--- src/rtl/fc_pkg.sv ---
// Shared types and Q16.16 arithmetic for the fully-connected backward engine.
package fc_pkg;

  localparam int Q_FRAC = 16;
  localparam int WORD_W = 32;

  typedef enum logic [2:0] {
    IDLE,
    DB,
    DW,
    DX,
    DONE
  } fc_bwd_state_e;

  // Counter width for an index running 0..n-1; never narrower than one bit.
  function automatic int idx_w(input int n);
    return (n > 1) ? $clog2(n) : 1;
  endfunction

  // Signed Q16.16 product: full 64-bit product, arithmetic shift, keep 32 bits.
  function automatic logic [WORD_W-1:0] q_mul(input logic [WORD_W-1:0] a,
                                              input logic [WORD_W-1:0] b);
    logic signed [2*WORD_W-1:0] p;
    p = $signed({{WORD_W{a[WORD_W-1]}}, a}) * $signed({{WORD_W{b[WORD_W-1]}}, b});
    return p[Q_FRAC +: WORD_W];
  endfunction

endpackage

--- src/rtl/fc_mac.sv ---
// Serial multiply-accumulate with a registered accumulator; the running sum
// including the current term is exposed combinationally so the last step can be stored.
module fc_mac
  import fc_pkg::*;
(
  input  logic              clk,
  input  logic              rst_n,
  input  logic [WORD_W-1:0] a_i,
  input  logic [WORD_W-1:0] b_i,
  input  logic              bypass_mul_i,
  input  logic              clear_i,
  input  logic              en_i,
  output logic [WORD_W-1:0] acc_next_o
);

  logic [WORD_W-1:0] acc_q;
  logic [WORD_W-1:0] term;

  assign term       = bypass_mul_i ? a_i : q_mul(a_i, b_i);
  assign acc_next_o = acc_q + term;

  always_ff @(posedge clk or negedge rst_n) begin
    if (!rst_n) begin
      acc_q <= '0;
    end else if (en_i) begin
      acc_q <= clear_i ? '0 : acc_next_o;
    end
  end

endmodule

--- src/rtl/fully_connect_backward.sv ---
// Backward pass of a fully-connected layer (bias, weight and input gradients)
// computed one MAC per cycle from a snapshot of dy/data/weight taken at accept.
//
// state | meaning
// IDLE  | waiting for start; gradients held
// DB    | grad_bias:   o outer, b inner, multiplier bypassed
// DW    | grad_weight: f, o outer, b inner
// DX    | grad_data:   b, f outer, o inner
// DONE  | one-cycle done pulse, then back to IDLE
module fully_connect_backward
  import fc_pkg::*;
#(
  parameter int BATCH_SIZE   = 1,
  parameter int FEATURE_SIZE = 3,
  parameter int BIAS_SIZE    = 2
) (
  input  logic                                       clk,
  input  logic                                       rst_n,
  input  logic                                       start_i,
  input  logic [BATCH_SIZE*BIAS_SIZE*WORD_W-1:0]     dy_i,
  input  logic [BATCH_SIZE*FEATURE_SIZE*WORD_W-1:0]  data_i,
  input  logic [FEATURE_SIZE*BIAS_SIZE*WORD_W-1:0]   weight_i,
  output logic [FEATURE_SIZE*BIAS_SIZE*WORD_W-1:0]   grad_weight_o,
  output logic [BIAS_SIZE*WORD_W-1:0]                grad_bias_o,
  output logic [BATCH_SIZE*FEATURE_SIZE*WORD_W-1:0]  grad_data_o,
  output logic                                       busy_o,
  output logic                                       done_o
);

  localparam int B   = BATCH_SIZE;
  localparam int F   = FEATURE_SIZE;
  localparam int O   = BIAS_SIZE;
  localparam int NDY = B * O;
  localparam int NDA = B * F;
  localparam int NW  = F * O;
  localparam int BW  = idx_w(B);
  localparam int FW  = idx_w(F);
  localparam int OW  = idx_w(O);
  localparam int DYW = idx_w(NDY);
  localparam int DAW = idx_w(NDA);
  localparam int WW  = idx_w(NW);
  localparam logic [BW-1:0] B_LAST = BW'(B - 1);
  localparam logic [FW-1:0] F_LAST = FW'(F - 1);
  localparam logic [OW-1:0] O_LAST = OW'(O - 1);

  fc_bwd_state_e state_q, state_d;
  logic [BW-1:0] b_q, b_d;
  logic [FW-1:0] f_q, f_d;
  logic [OW-1:0] o_q, o_d;

  logic [WORD_W-1:0] dy_q     [NDY];
  logic [WORD_W-1:0] data_q   [NDA];
  logic [WORD_W-1:0] weight_q [NW];
  logic [WORD_W-1:0] gw_q     [NW];
  logic [WORD_W-1:0] gb_q     [O];
  logic [WORD_W-1:0] gd_q     [NDA];

  logic [DYW-1:0] dy_idx;
  logic [DAW-1:0] data_idx;
  logic [WW-1:0]  w_idx;

  logic              accept;
  logic              mac_en, mac_bypass, mac_last;
  logic [WORD_W-1:0] mac_a, mac_b, acc_next;

  assign accept   = (state_q == IDLE) && start_i;
  assign dy_idx   = DYW'(int'(b_q) * O + int'(o_q));
  assign data_idx = DAW'(int'(b_q) * F + int'(f_q));
  assign w_idx    = WW'(int'(f_q) * O + int'(o_q));

  always_comb begin
    state_d    = state_q;
    b_d        = b_q;
    f_d        = f_q;
    o_d        = o_q;
    mac_en     = 1'b0;
    mac_bypass = 1'b0;
    mac_last   = 1'b0;
    mac_a      = '0;
    mac_b      = '0;
    unique case (state_q)
      IDLE: begin
        if (start_i) begin
          state_d = DB;
          b_d     = '0;
          f_d     = '0;
          o_d     = '0;
        end
      end
      DB: begin
        mac_en     = 1'b1;
        mac_bypass = 1'b1;
        mac_a      = dy_q[dy_idx];
        mac_last   = (b_q == B_LAST);
        if (b_q == B_LAST) begin
          b_d = '0;
          if (o_q == O_LAST) begin
            o_d     = '0;
            state_d = DW;
          end else begin
            o_d = o_q + 1'b1;
          end
        end else begin
          b_d = b_q + 1'b1;
        end
      end
      DW: begin
        mac_en   = 1'b1;
        mac_a    = data_q[data_idx];
        mac_b    = dy_q[dy_idx];
        mac_last = (b_q == B_LAST);
        if (b_q == B_LAST) begin
          b_d = '0;
          if (o_q == O_LAST) begin
            o_d = '0;
            if (f_q == F_LAST) begin
              f_d     = '0;
              state_d = DX;
            end else begin
              f_d = f_q + 1'b1;
            end
          end else begin
            o_d = o_q + 1'b1;
          end
        end else begin
          b_d = b_q + 1'b1;
        end
      end
      DX: begin
        mac_en   = 1'b1;
        mac_a    = dy_q[dy_idx];
        mac_b    = weight_q[w_idx];
        mac_last = (o_q == O_LAST);
        if (o_q == O_LAST) begin
          o_d = '0;
          if (f_q == F_LAST) begin
            f_d = '0;
            if (b_q == B_LAST) begin
              b_d     = '0;
              state_d = DONE;
            end else begin
              b_d = b_q + 1'b1;
            end
          end else begin
            f_d = f_q + 1'b1;
          end
        end else begin
          o_d = o_q + 1'b1;
        end
      end
      DONE:    state_d = IDLE;
      default: state_d = IDLE;
    endcase
  end

  always_ff @(posedge clk or negedge rst_n) begin
    if (!rst_n) begin
      state_q <= IDLE;
      b_q     <= '0;
      f_q     <= '0;
      o_q     <= '0;
    end else begin
      state_q <= state_d;
      b_q     <= b_d;
      f_q     <= f_d;
      o_q     <= o_d;
    end
  end

  // Input snapshot at accept and progressive gradient writes at each last inner step.
  always_ff @(posedge clk or negedge rst_n) begin
    if (!rst_n) begin
      for (int i = 0; i < NDY; i++) dy_q[i] <= '0;
      for (int i = 0; i < NDA; i++) begin
        data_q[i] <= '0;
        gd_q[i]   <= '0;
      end
      for (int i = 0; i < NW; i++) begin
        weight_q[i] <= '0;
        gw_q[i]     <= '0;
      end
      for (int i = 0; i < O; i++) gb_q[i] <= '0;
    end else begin
      if (accept) begin
        for (int i = 0; i < NDY; i++) dy_q[i]     <= dy_i[i*WORD_W +: WORD_W];
        for (int i = 0; i < NDA; i++) data_q[i]   <= data_i[i*WORD_W +: WORD_W];
        for (int i = 0; i < NW; i++)  weight_q[i] <= weight_i[i*WORD_W +: WORD_W];
      end
      if (mac_last) begin
        unique case (state_q)
          DB:      gb_q[o_q]      <= acc_next;
          DW:      gw_q[w_idx]    <= acc_next;
          DX:      gd_q[data_idx] <= acc_next;
          default: ;
        endcase
      end
    end
  end

  fc_mac u_mac (
    .clk          (clk),
    .rst_n        (rst_n),
    .a_i          (mac_a),
    .b_i          (mac_b),
    .bypass_mul_i (mac_bypass),
    .clear_i      (mac_last),
    .en_i         (mac_en),
    .acc_next_o   (acc_next)
  );

  for (genvar i = 0; i < NW; i++) begin : g_gw
    assign grad_weight_o[i*WORD_W +: WORD_W] = gw_q[i];
  end
  for (genvar i = 0; i < O; i++) begin : g_gb
    assign grad_bias_o[i*WORD_W +: WORD_W] = gb_q[i];
  end
  for (genvar i = 0; i < NDA; i++) begin : g_gd
    assign grad_data_o[i*WORD_W +: WORD_W] = gd_q[i];
  end

  assign busy_o = (state_q != IDLE);
  assign done_o = (state_q == DONE);

endmodule

--- config.mk ---
export PLATFORM = asap7
export DESIGN_NAME = fully_connect_backward
export DESIGN_NICKNAME = d
export VERILOG_FILES = /design/src/rtl/fc_pkg.sv /design/src/rtl/fc_mac.sv /design/src/rtl/fully_connect_backward.sv
export SDC_FILE = /design/constraint.sdc
export NUM_CORES = 2
export LEC_CHECK = 0
export BUFFER_PORTS_ARGS = -buffer_cell BUFx2_ASAP7_75t_R
export CAP_MARGIN = 10
export CORE_UTILIZATION = 60
export CORNER = BC
export CTS_BUF_LIST = BUFx8_ASAP7_75t_R
export DETAILED_ROUTE_END_ITERATION = 8
export GPL_TIMING_DRIVEN = 0
export HOLD_SLACK_MARGIN = 10.0
export PLACE_DENSITY = 0.89
export SLEW_MARGIN = 20
export SYNTH_ARGS = -nofsm -noshare
export SYNTH_HDL_FRONTEND = slang
export SYNTH_HIERARCHICAL = 1
export SYNTH_MINIMUM_KEEP_SIZE = 0
export SYNTH_SLANG_ARGS = --single-unit
--- constraint.sdc ---
# times in ps, capacitances in fF
create_clock -name clk -period 1440 [get_ports clk]
set_input_delay 144 -clock clk [delete_from_list [all_inputs] [get_ports clk]]
set_output_delay 144 -clock clk [all_outputs]
set_load 3 [all_outputs]
# After elaboration in Yosys (flattened, before gate mapping)

Index checks and enable logic that the tools add are counted.

Input port bits: 355
Logic and storage cells: 129
Output and inout bits: 354
Bits in registers: 743

Equality and inequality tests: 15
Mux-type cells: 48
Multiply operators: 2
Reductions and logical operators: 18
$add $sub $neg: 7
Bitwise logic cells: 5
$lt $le $gt $ge: 7

Operators with widths:

| kind                                                             | number |
|---|---|
| 32-bit two-way mux                                               | 12 |
| 192-bit bitwise mux                                              | 1 |
| 32-bit case mux with 2 select lines                              | 2 |
| 32-bit binary-select mux with 3-bit select                       | 1 |
| 96-bit bitwise mux                                               | 1 |
| 32-bit demux with 3-bit select                                   | 1 |
| 32-bit binary-select mux with 2-bit select                       | 1 |
| 64-bit bitwise mux                                               | 1 |
| 32-bit demux with 2-bit select                                   | 1 |
| 32-bit by 32-bit multiplier with 48-bit output                   | 1 |
| 32-bit adder                                                     | 1 |
| 32-bit demux with 1-bit select                                   | 1 |
| 3-bit two-way mux                                                | 9 |
| 2-bit inequality test (second input constant)                    | 10 |
| 3-bit case mux with 4 select lines                               | 1 |
| 9-bit AND reduction                                              | 1 |
| 3-bit nonzero test                                               | 3 |
| 1-bit two-way mux                                                | 8 |
| 2-bit two-way mux                                                | 4 |
| 3-bit by 2-bit == test with 1-bit output (second input constant) | 2 |
| 1-bit case mux with 3 select lines                               | 2 |
| 2-bit case mux with 3 select lines                               | 1 |
| 2-bit AND reduction                                              | 3 |
| 3-bit AND reduction                                              | 2 |
| 25 further kinds                                                 | 32 |

# Depth between registers and ports, before layout

Depth after elaboration: 11
Gate-level depth with buffers: 45
Mapped depth without buffers: 39

# Cells and area by module

Netlist, hierarchy kept.

Modules (own cells, without submodules):

| module                 | sequential area each (sq um) | times used | area each (sq um) | cells an instance |
|---|---|---|---|---|
| fully_connect_backward | 269.147                      | 1          | 486.957           | 3259 |
| fc_mac                 | 12.131                       | 1          | 483.589           | 4684 |

# Least setup slack after synthesis

Ideal clock, no wire load.

Path type: register -> register
Start point: register o_q
End point: register gd_q, in the netlist grad_data_o[31]
Cell stages (with the launch flop): 44
Period minus slack after synthesis: 1073.6 ps
Path slack: 366.4 ps
Path buffers: 6
Setup time: 14.7 ps
Data arrival time: 1059.0 ps
Data required time: 1425.3 ps
Cells stage by stage: DFFASRHQNx1 -> INVx2 -> BUFx2 -> BUFx2 -> AOI21x1 -> AO32x1 -> BUFx2 -> BUFx2 -> BUFx2 -> AND2x2 -> FAx1 -> AND3x1 -> OR2x2 -> OA211x2 -> NOR2x1 -> OR2x2 -> INVx1 -> FAx1 -> [... 8 more ...] -> OR2x2 -> MAJx2 -> MAJx2 -> MAJx2 -> MAJx2 -> MAJx2 -> MAJx2 -> MAJx2 -> INVx1 -> OA21x2 -> OA31x2 -> XNOR2x2 -> NOR2x1 -> AND4x1 -> AO21x1 -> XNOR2x1 -> BUFx2 -> OA21x2

Word-level cells in the longest chain between the ends: 10
Elaborated cells between the ends (all ways): 18
Those cells by class: 3 x add/sub; 1 x mul; 11 x mux; 2 x bitwise; 1 x reduce/logical

RTL lines:

| what                                                      | line                                                        | text |
|---|---|---|
| start: declaration                                        | fully_connect_backward.sv:49                                | `logic [OW-1:0] o_q, o_d;` |
| start signal: assignment                                  | fully_connect_backward.sv:161                               | `o_q <= '0;` |
| start signal: assignment                                  | fully_connect_backward.sv:166                               | `o_q <= o_d;` |
| 1-bit adder (*)                                           | fully_connect_backward.sv:67                                | `assign dy_idx = DYW'(int'(b_q) * O + int'(o_q));` |
| 1-bit NOT with 2-bit output (not written as such) (*)     | fully_connect_backward.sv:93, fully_connect_backward.sv:131 |  |
| 32-bit two-way mux (not written as such) (*) (3 in a row) | fully_connect_backward.sv:93, fully_connect_backward.sv:131 |  |
| 32-bit case mux with 2 select lines (*)                   | fully_connect_backward.sv:81                                | `unique case (state_q)` |
| net mac_a[31]                                             | fully_connect_backward.sv:64                                | `logic [WORD_W-1:0] mac_a, mac_b, acc_next;` |
| 32-bit by 32-bit multiplier with 48-bit output            | fc_pkg.sv:24                                                | `p = $signed({{WORD_W{a[WORD_W-1]}}, a}) * $signed({{WORD_W{b[WORD_W-1]}}, b});` |
| 32-bit two-way mux (*)                                    | fc_mac.sv:19                                                | `assign term = bypass_mul_i ? a_i : q_mul(a_i, b_i);` |
| 32-bit adder (*)                                          | fc_mac.sv:20                                                | `assign acc_next_o = acc_q + term;` |
| net acc_next[31]                                          | fully_connect_backward.sv:64                                |  |
| 96-bit bitwise mux (*)                                    | fully_connect_backward.sv:193                               | `DX: gd_q[data_idx] <= acc_next;` |
| end signal: indexed assignment                            | fully_connect_backward.sv:193                               |  |
| end: declaration                                          | fully_connect_backward.sv:56                                | `logic [WORD_W-1:0] gd_q [NDA];` |

The timed path passes the listed nets; every way through them passes the cells marked *. The select of a mux whose other input is x is not followed.
A chain may end at the register's enable or synchronous reset.

# Worst setup path in the final report

Start point: register state_q[1]
End point: register gw_q, in the netlist grad_weight_o[59]

Word-level cells in the longest chain between the ends: 7
Elaborated cells between the ends (all ways): 14
Those cells by class: 1 x add/sub; 1 x mul; 3 x eq/ne; 6 x mux; 3 x reduce/logical

RTL lines:

| what                                                                                                 | line                          | text |
|---|---|---|
| start: declaration                                                                                   | fully_connect_backward.sv:46  | `fc_bwd_state_e state_q, state_d;` |
| start signal: assignment                                                                             | fully_connect_backward.sv:163 | `state_q <= state_d;` |
| 3-bit by 2-bit == test with 1-bit output or 3-bit by 1-bit == test with 1-bit output (tied branches) | fully_connect_backward.sv:81  |  |
| 2-bit OR reduction (no source line)                                                                  | -                             |  |
| 32-bit case mux with 2 select lines (*)                                                              | fully_connect_backward.sv:81  |  |
| net mac_a[1]                                                                                         | fully_connect_backward.sv:64  |  |
| 32-bit by 32-bit multiplier with 48-bit output                                                       | fc_pkg.sv:24                  |  |
| 32-bit two-way mux (*)                                                                               | fc_mac.sv:19                  |  |
| 32-bit adder (*)                                                                                     | fc_mac.sv:20                  |  |
| net acc_next[27]                                                                                     | fully_connect_backward.sv:64  |  |
| 192-bit bitwise mux (*)                                                                              | fully_connect_backward.sv:192 | `DW: gw_q[w_idx] <= acc_next;` |
| end signal: indexed assignment                                                                       | fully_connect_backward.sv:192 |  |
| end: declaration                                                                                     | fully_connect_backward.sv:54  | `logic [WORD_W-1:0] gw_q [NW];` |

The timed path passes the listed nets; every way through them passes the cells marked *.

==> results.cfg <==
[status]
status = complete, no violations

[drt]
wl_m2_um = 6510
wl_um = 28400
drc = 0
m4_length_um = 6400
drt-initial-drc-count = 2279
via_per_inst = 7.63
ant_nets = 0
wl_m3_um = 13500
vias = 75600
drt-pass1-iter-count = 8
post_drt_wl_per_cell_um = 2.86

[setup_path]
r2r-start = state_q[1]
reg2reg_to = grad_weight_o[59]
worst-r2r-cell-count = 41
cp.arrival_ps = 1305
r2r_slack_ps = 195
cp-start-kind = flop
cp_max_fo = 10
crit_type = flop to flop
cpMostUsedCell = BUFx2
critical_path_required_ps = 1500
cpPeakStageDelay_ps = 81
crit_path_end_kind = flop
critPathSlowestCell = FAx1

[timing]
finalSetupViolCount = 0
fmax_mhz = 803
tns_ps = 0
final.period_utilization = 0.865
rsz0062_at_grt = false
skew_ps = 9.99
min_period_ps = 1245
finalHoldViolations = 0
worst_pin_slew_ps = 298
slew_viol_final = 0
slew-limit-headroom = 0.0701

[yosys]
ys_top_cells_by_area = DFFASRHQNx1 29%, FAx1 17%, AND2x2 8.8%
synth_async_sr_flop_share = 1.00
ys_warn_count = 33
synth_compound_area_frac = 0.134
synth_cells = 7943
syn_area_um2 = 971
avgSynthCellArea_um2 = 0.122
synth-seq-cells = 742
ys_seq_area_frac = 0.290
synth_common_cells = 1917 x INVx1, 980 x AND2x2, 808 x FAx1
synthSimpleGateAreaFrac = 0.218
synth_fa_ha_area_frac = 0.183
synth_most_common_cell = INVx1
synth.distinct_cells = 56
synthFlopType = DFFASRHQNx1
yosys.area.top_type_share = 0.290
yosysTopAreaCell = DFFASRHQNx1
synth_xor_area_frac = 0.0498
synth_comb_area_leader = simple AND/OR/NAND/NOR gates

[clock_network]
clkLatencyLatePin_ps = 81
cts_setup_buffers = 0
cts_max_level = 3
ctsResizeCount = 0
cts_buffers = 81
cts_root_buf = BUFx8
cts.sinks = 742
cts_tree = built
clkTransAtPathRegs_ps = 13
hold_buffers = 0
cts_buffer_depth = 3

[placement]
routabilityCongestion = 0.714
place_hpwl_um = 23600
port_buffers = 708

[run]
maxCapViolations = 0

[floorplan]
die_area_um2 = 1780
row_count = 148
ioPinCount = 709
core_um2 = 1610
start_util = 0.605
die_y_um = 42.2
fp.dieW_um = 42.2

[min_path]
hold_depth = 2
hold_end = grad_weight_o[163]
hp-start = grad_weight_o[163]
hold_class = flop to flop

[global_routing]
grt_max_degree = 104
grt_util_all_layers = 0.188
grt_pass1_wl_um = 41400
grt_pass1_vias = 70000
grt-ovfl-total = 0

[layout]
drive_above_1_share = 0.341
antennaDiodeCount = 0
area_delta_synth_final_pct = 12.2
nets = 10600
-- registers in the layout, indices dropped and copies added (netlist names) --
register / cells
data_q: 96
grad_weight_o: 192
u_mac/acc_q: 32
grad_data_o: 96
grad_bias_o: 64
state_q: 3
o_q: 1
dy_q: 64
weight_q: 192
f_q: 2
-- cell type report --
cell class	count	area, µm²
multi-input combinational	4795	567
fill	7023	517
sequential	742	281
inverter	1919	84.0
timing repair buffer	716	54.3
buffer	485	38.5
tie	742	32.5
clock buffer	107	18.7
tap	371	10.8
clock inverter	36	2.17
-- cells by family (layout without fill, tap and decap cells) --
| logic type | count (synthesis) | after routing |
|---|---|---|
| buffers and inverters | 2404 | 3263 |
| and+or+nand+nor | 2386 | 2386 |
| AOI/OAI and AO/OA | 1208 | 1208 |
| adders and majority gates | 901 | 901 |
| DFF | 742 | 742 |
| xor gates and xnor gates | 300 | 300 |
| other | 2 | 742 |
-- routing by layer --
metal | vias to the layer above | GRT usage | part of all wire
M7 | - | 0.00366 | 0.0024
M6 | 15 | 0.00162 | 0.0029
M5 | 101 | 0.0697 | 0.064
M4 | 1357 | 0.111 | 0.23
M3 | 9137 | 0.376 | 0.48
M2 | 40700 | 0.372 | 0.23
M1 | 24300 | - | -
-- critical path, delay by kind of cell (launching register included) --
| family | cells | cell delay (ps) |
|---|---|---|
| DFF | 1 | 58 |
| and+or+nand+nor | 10 | 270 |
| xor gates and xnor gates | 1 | 23 |
| adders and majority gates | 8 | 315 |
| buffers and inverters | 14 | 337 |
| AOI/OAI and AO/OA | 8 | 189 |
-- worst max path at each step --
| stage | from | endpoint | slack [ps] | cells past startpoint |
|---|---|---|---|---|
| 2_1_floorplan | o_q | grad_data_o[31] | 366 | 43 |
| 3_3_place_gp | rst_n | weight_q[135] | 216 | 1 |
| 3_5_place_dp | state_q[1] | grad_weight_o[27] | 237 | 41 |
| 4_1_cts | f_q[1] | grad_data_o[61] | 227 | 41 |
| 5_1_grt | o_q | grad_weight_o[29] | 179 | 41 |
| 6_report | state_q[1] | grad_weight_o[59] | 195 | 41 |
-- cells in the final DEF, fill, tap and decap left out, types with 19 or more instances in the layout --
master	count
FAx1	808
OA211x2	27
AO33x2	32
AND3x1	95
BUFx2	1077
MAJx2	93
AO222x2	32
AOI21x1	56
AO32x1	69
OAI21x1	63
BUFx3	81
OR2x2	91
XOR2x2	100
DFFASRHQNx1	742
INVx1	1938
AO22x1	30
AO21x1	500
OR3x1	62
NAND2x1	596
AND2x2	980
AND4x1	21
OA31x2	19
TIEHIx1	742
BUFx8	108
OA21x2	331
NOR2x1	485
OR4x1	21
XNOR2x2	186
-- stage by stage --
step                hold slack [ps]  instance area [µm²]   util  instances  setup WS, ps
floorplan                      46.9                 1000      -       8683           366
global placement               47.9                 1070  0.664       9762           216
detailed placement             47.8                 1070  0.665       9770           237
CTS                            48.5                 1090  0.678       9913           227
global route                   49.4                 1090  0.678       9913           179
finish                         48.3                 1090  0.678       9913           195
Power is not shown: default switching activity piles up to over one toggle a cycle in this logic, so the estimate is an artifact.
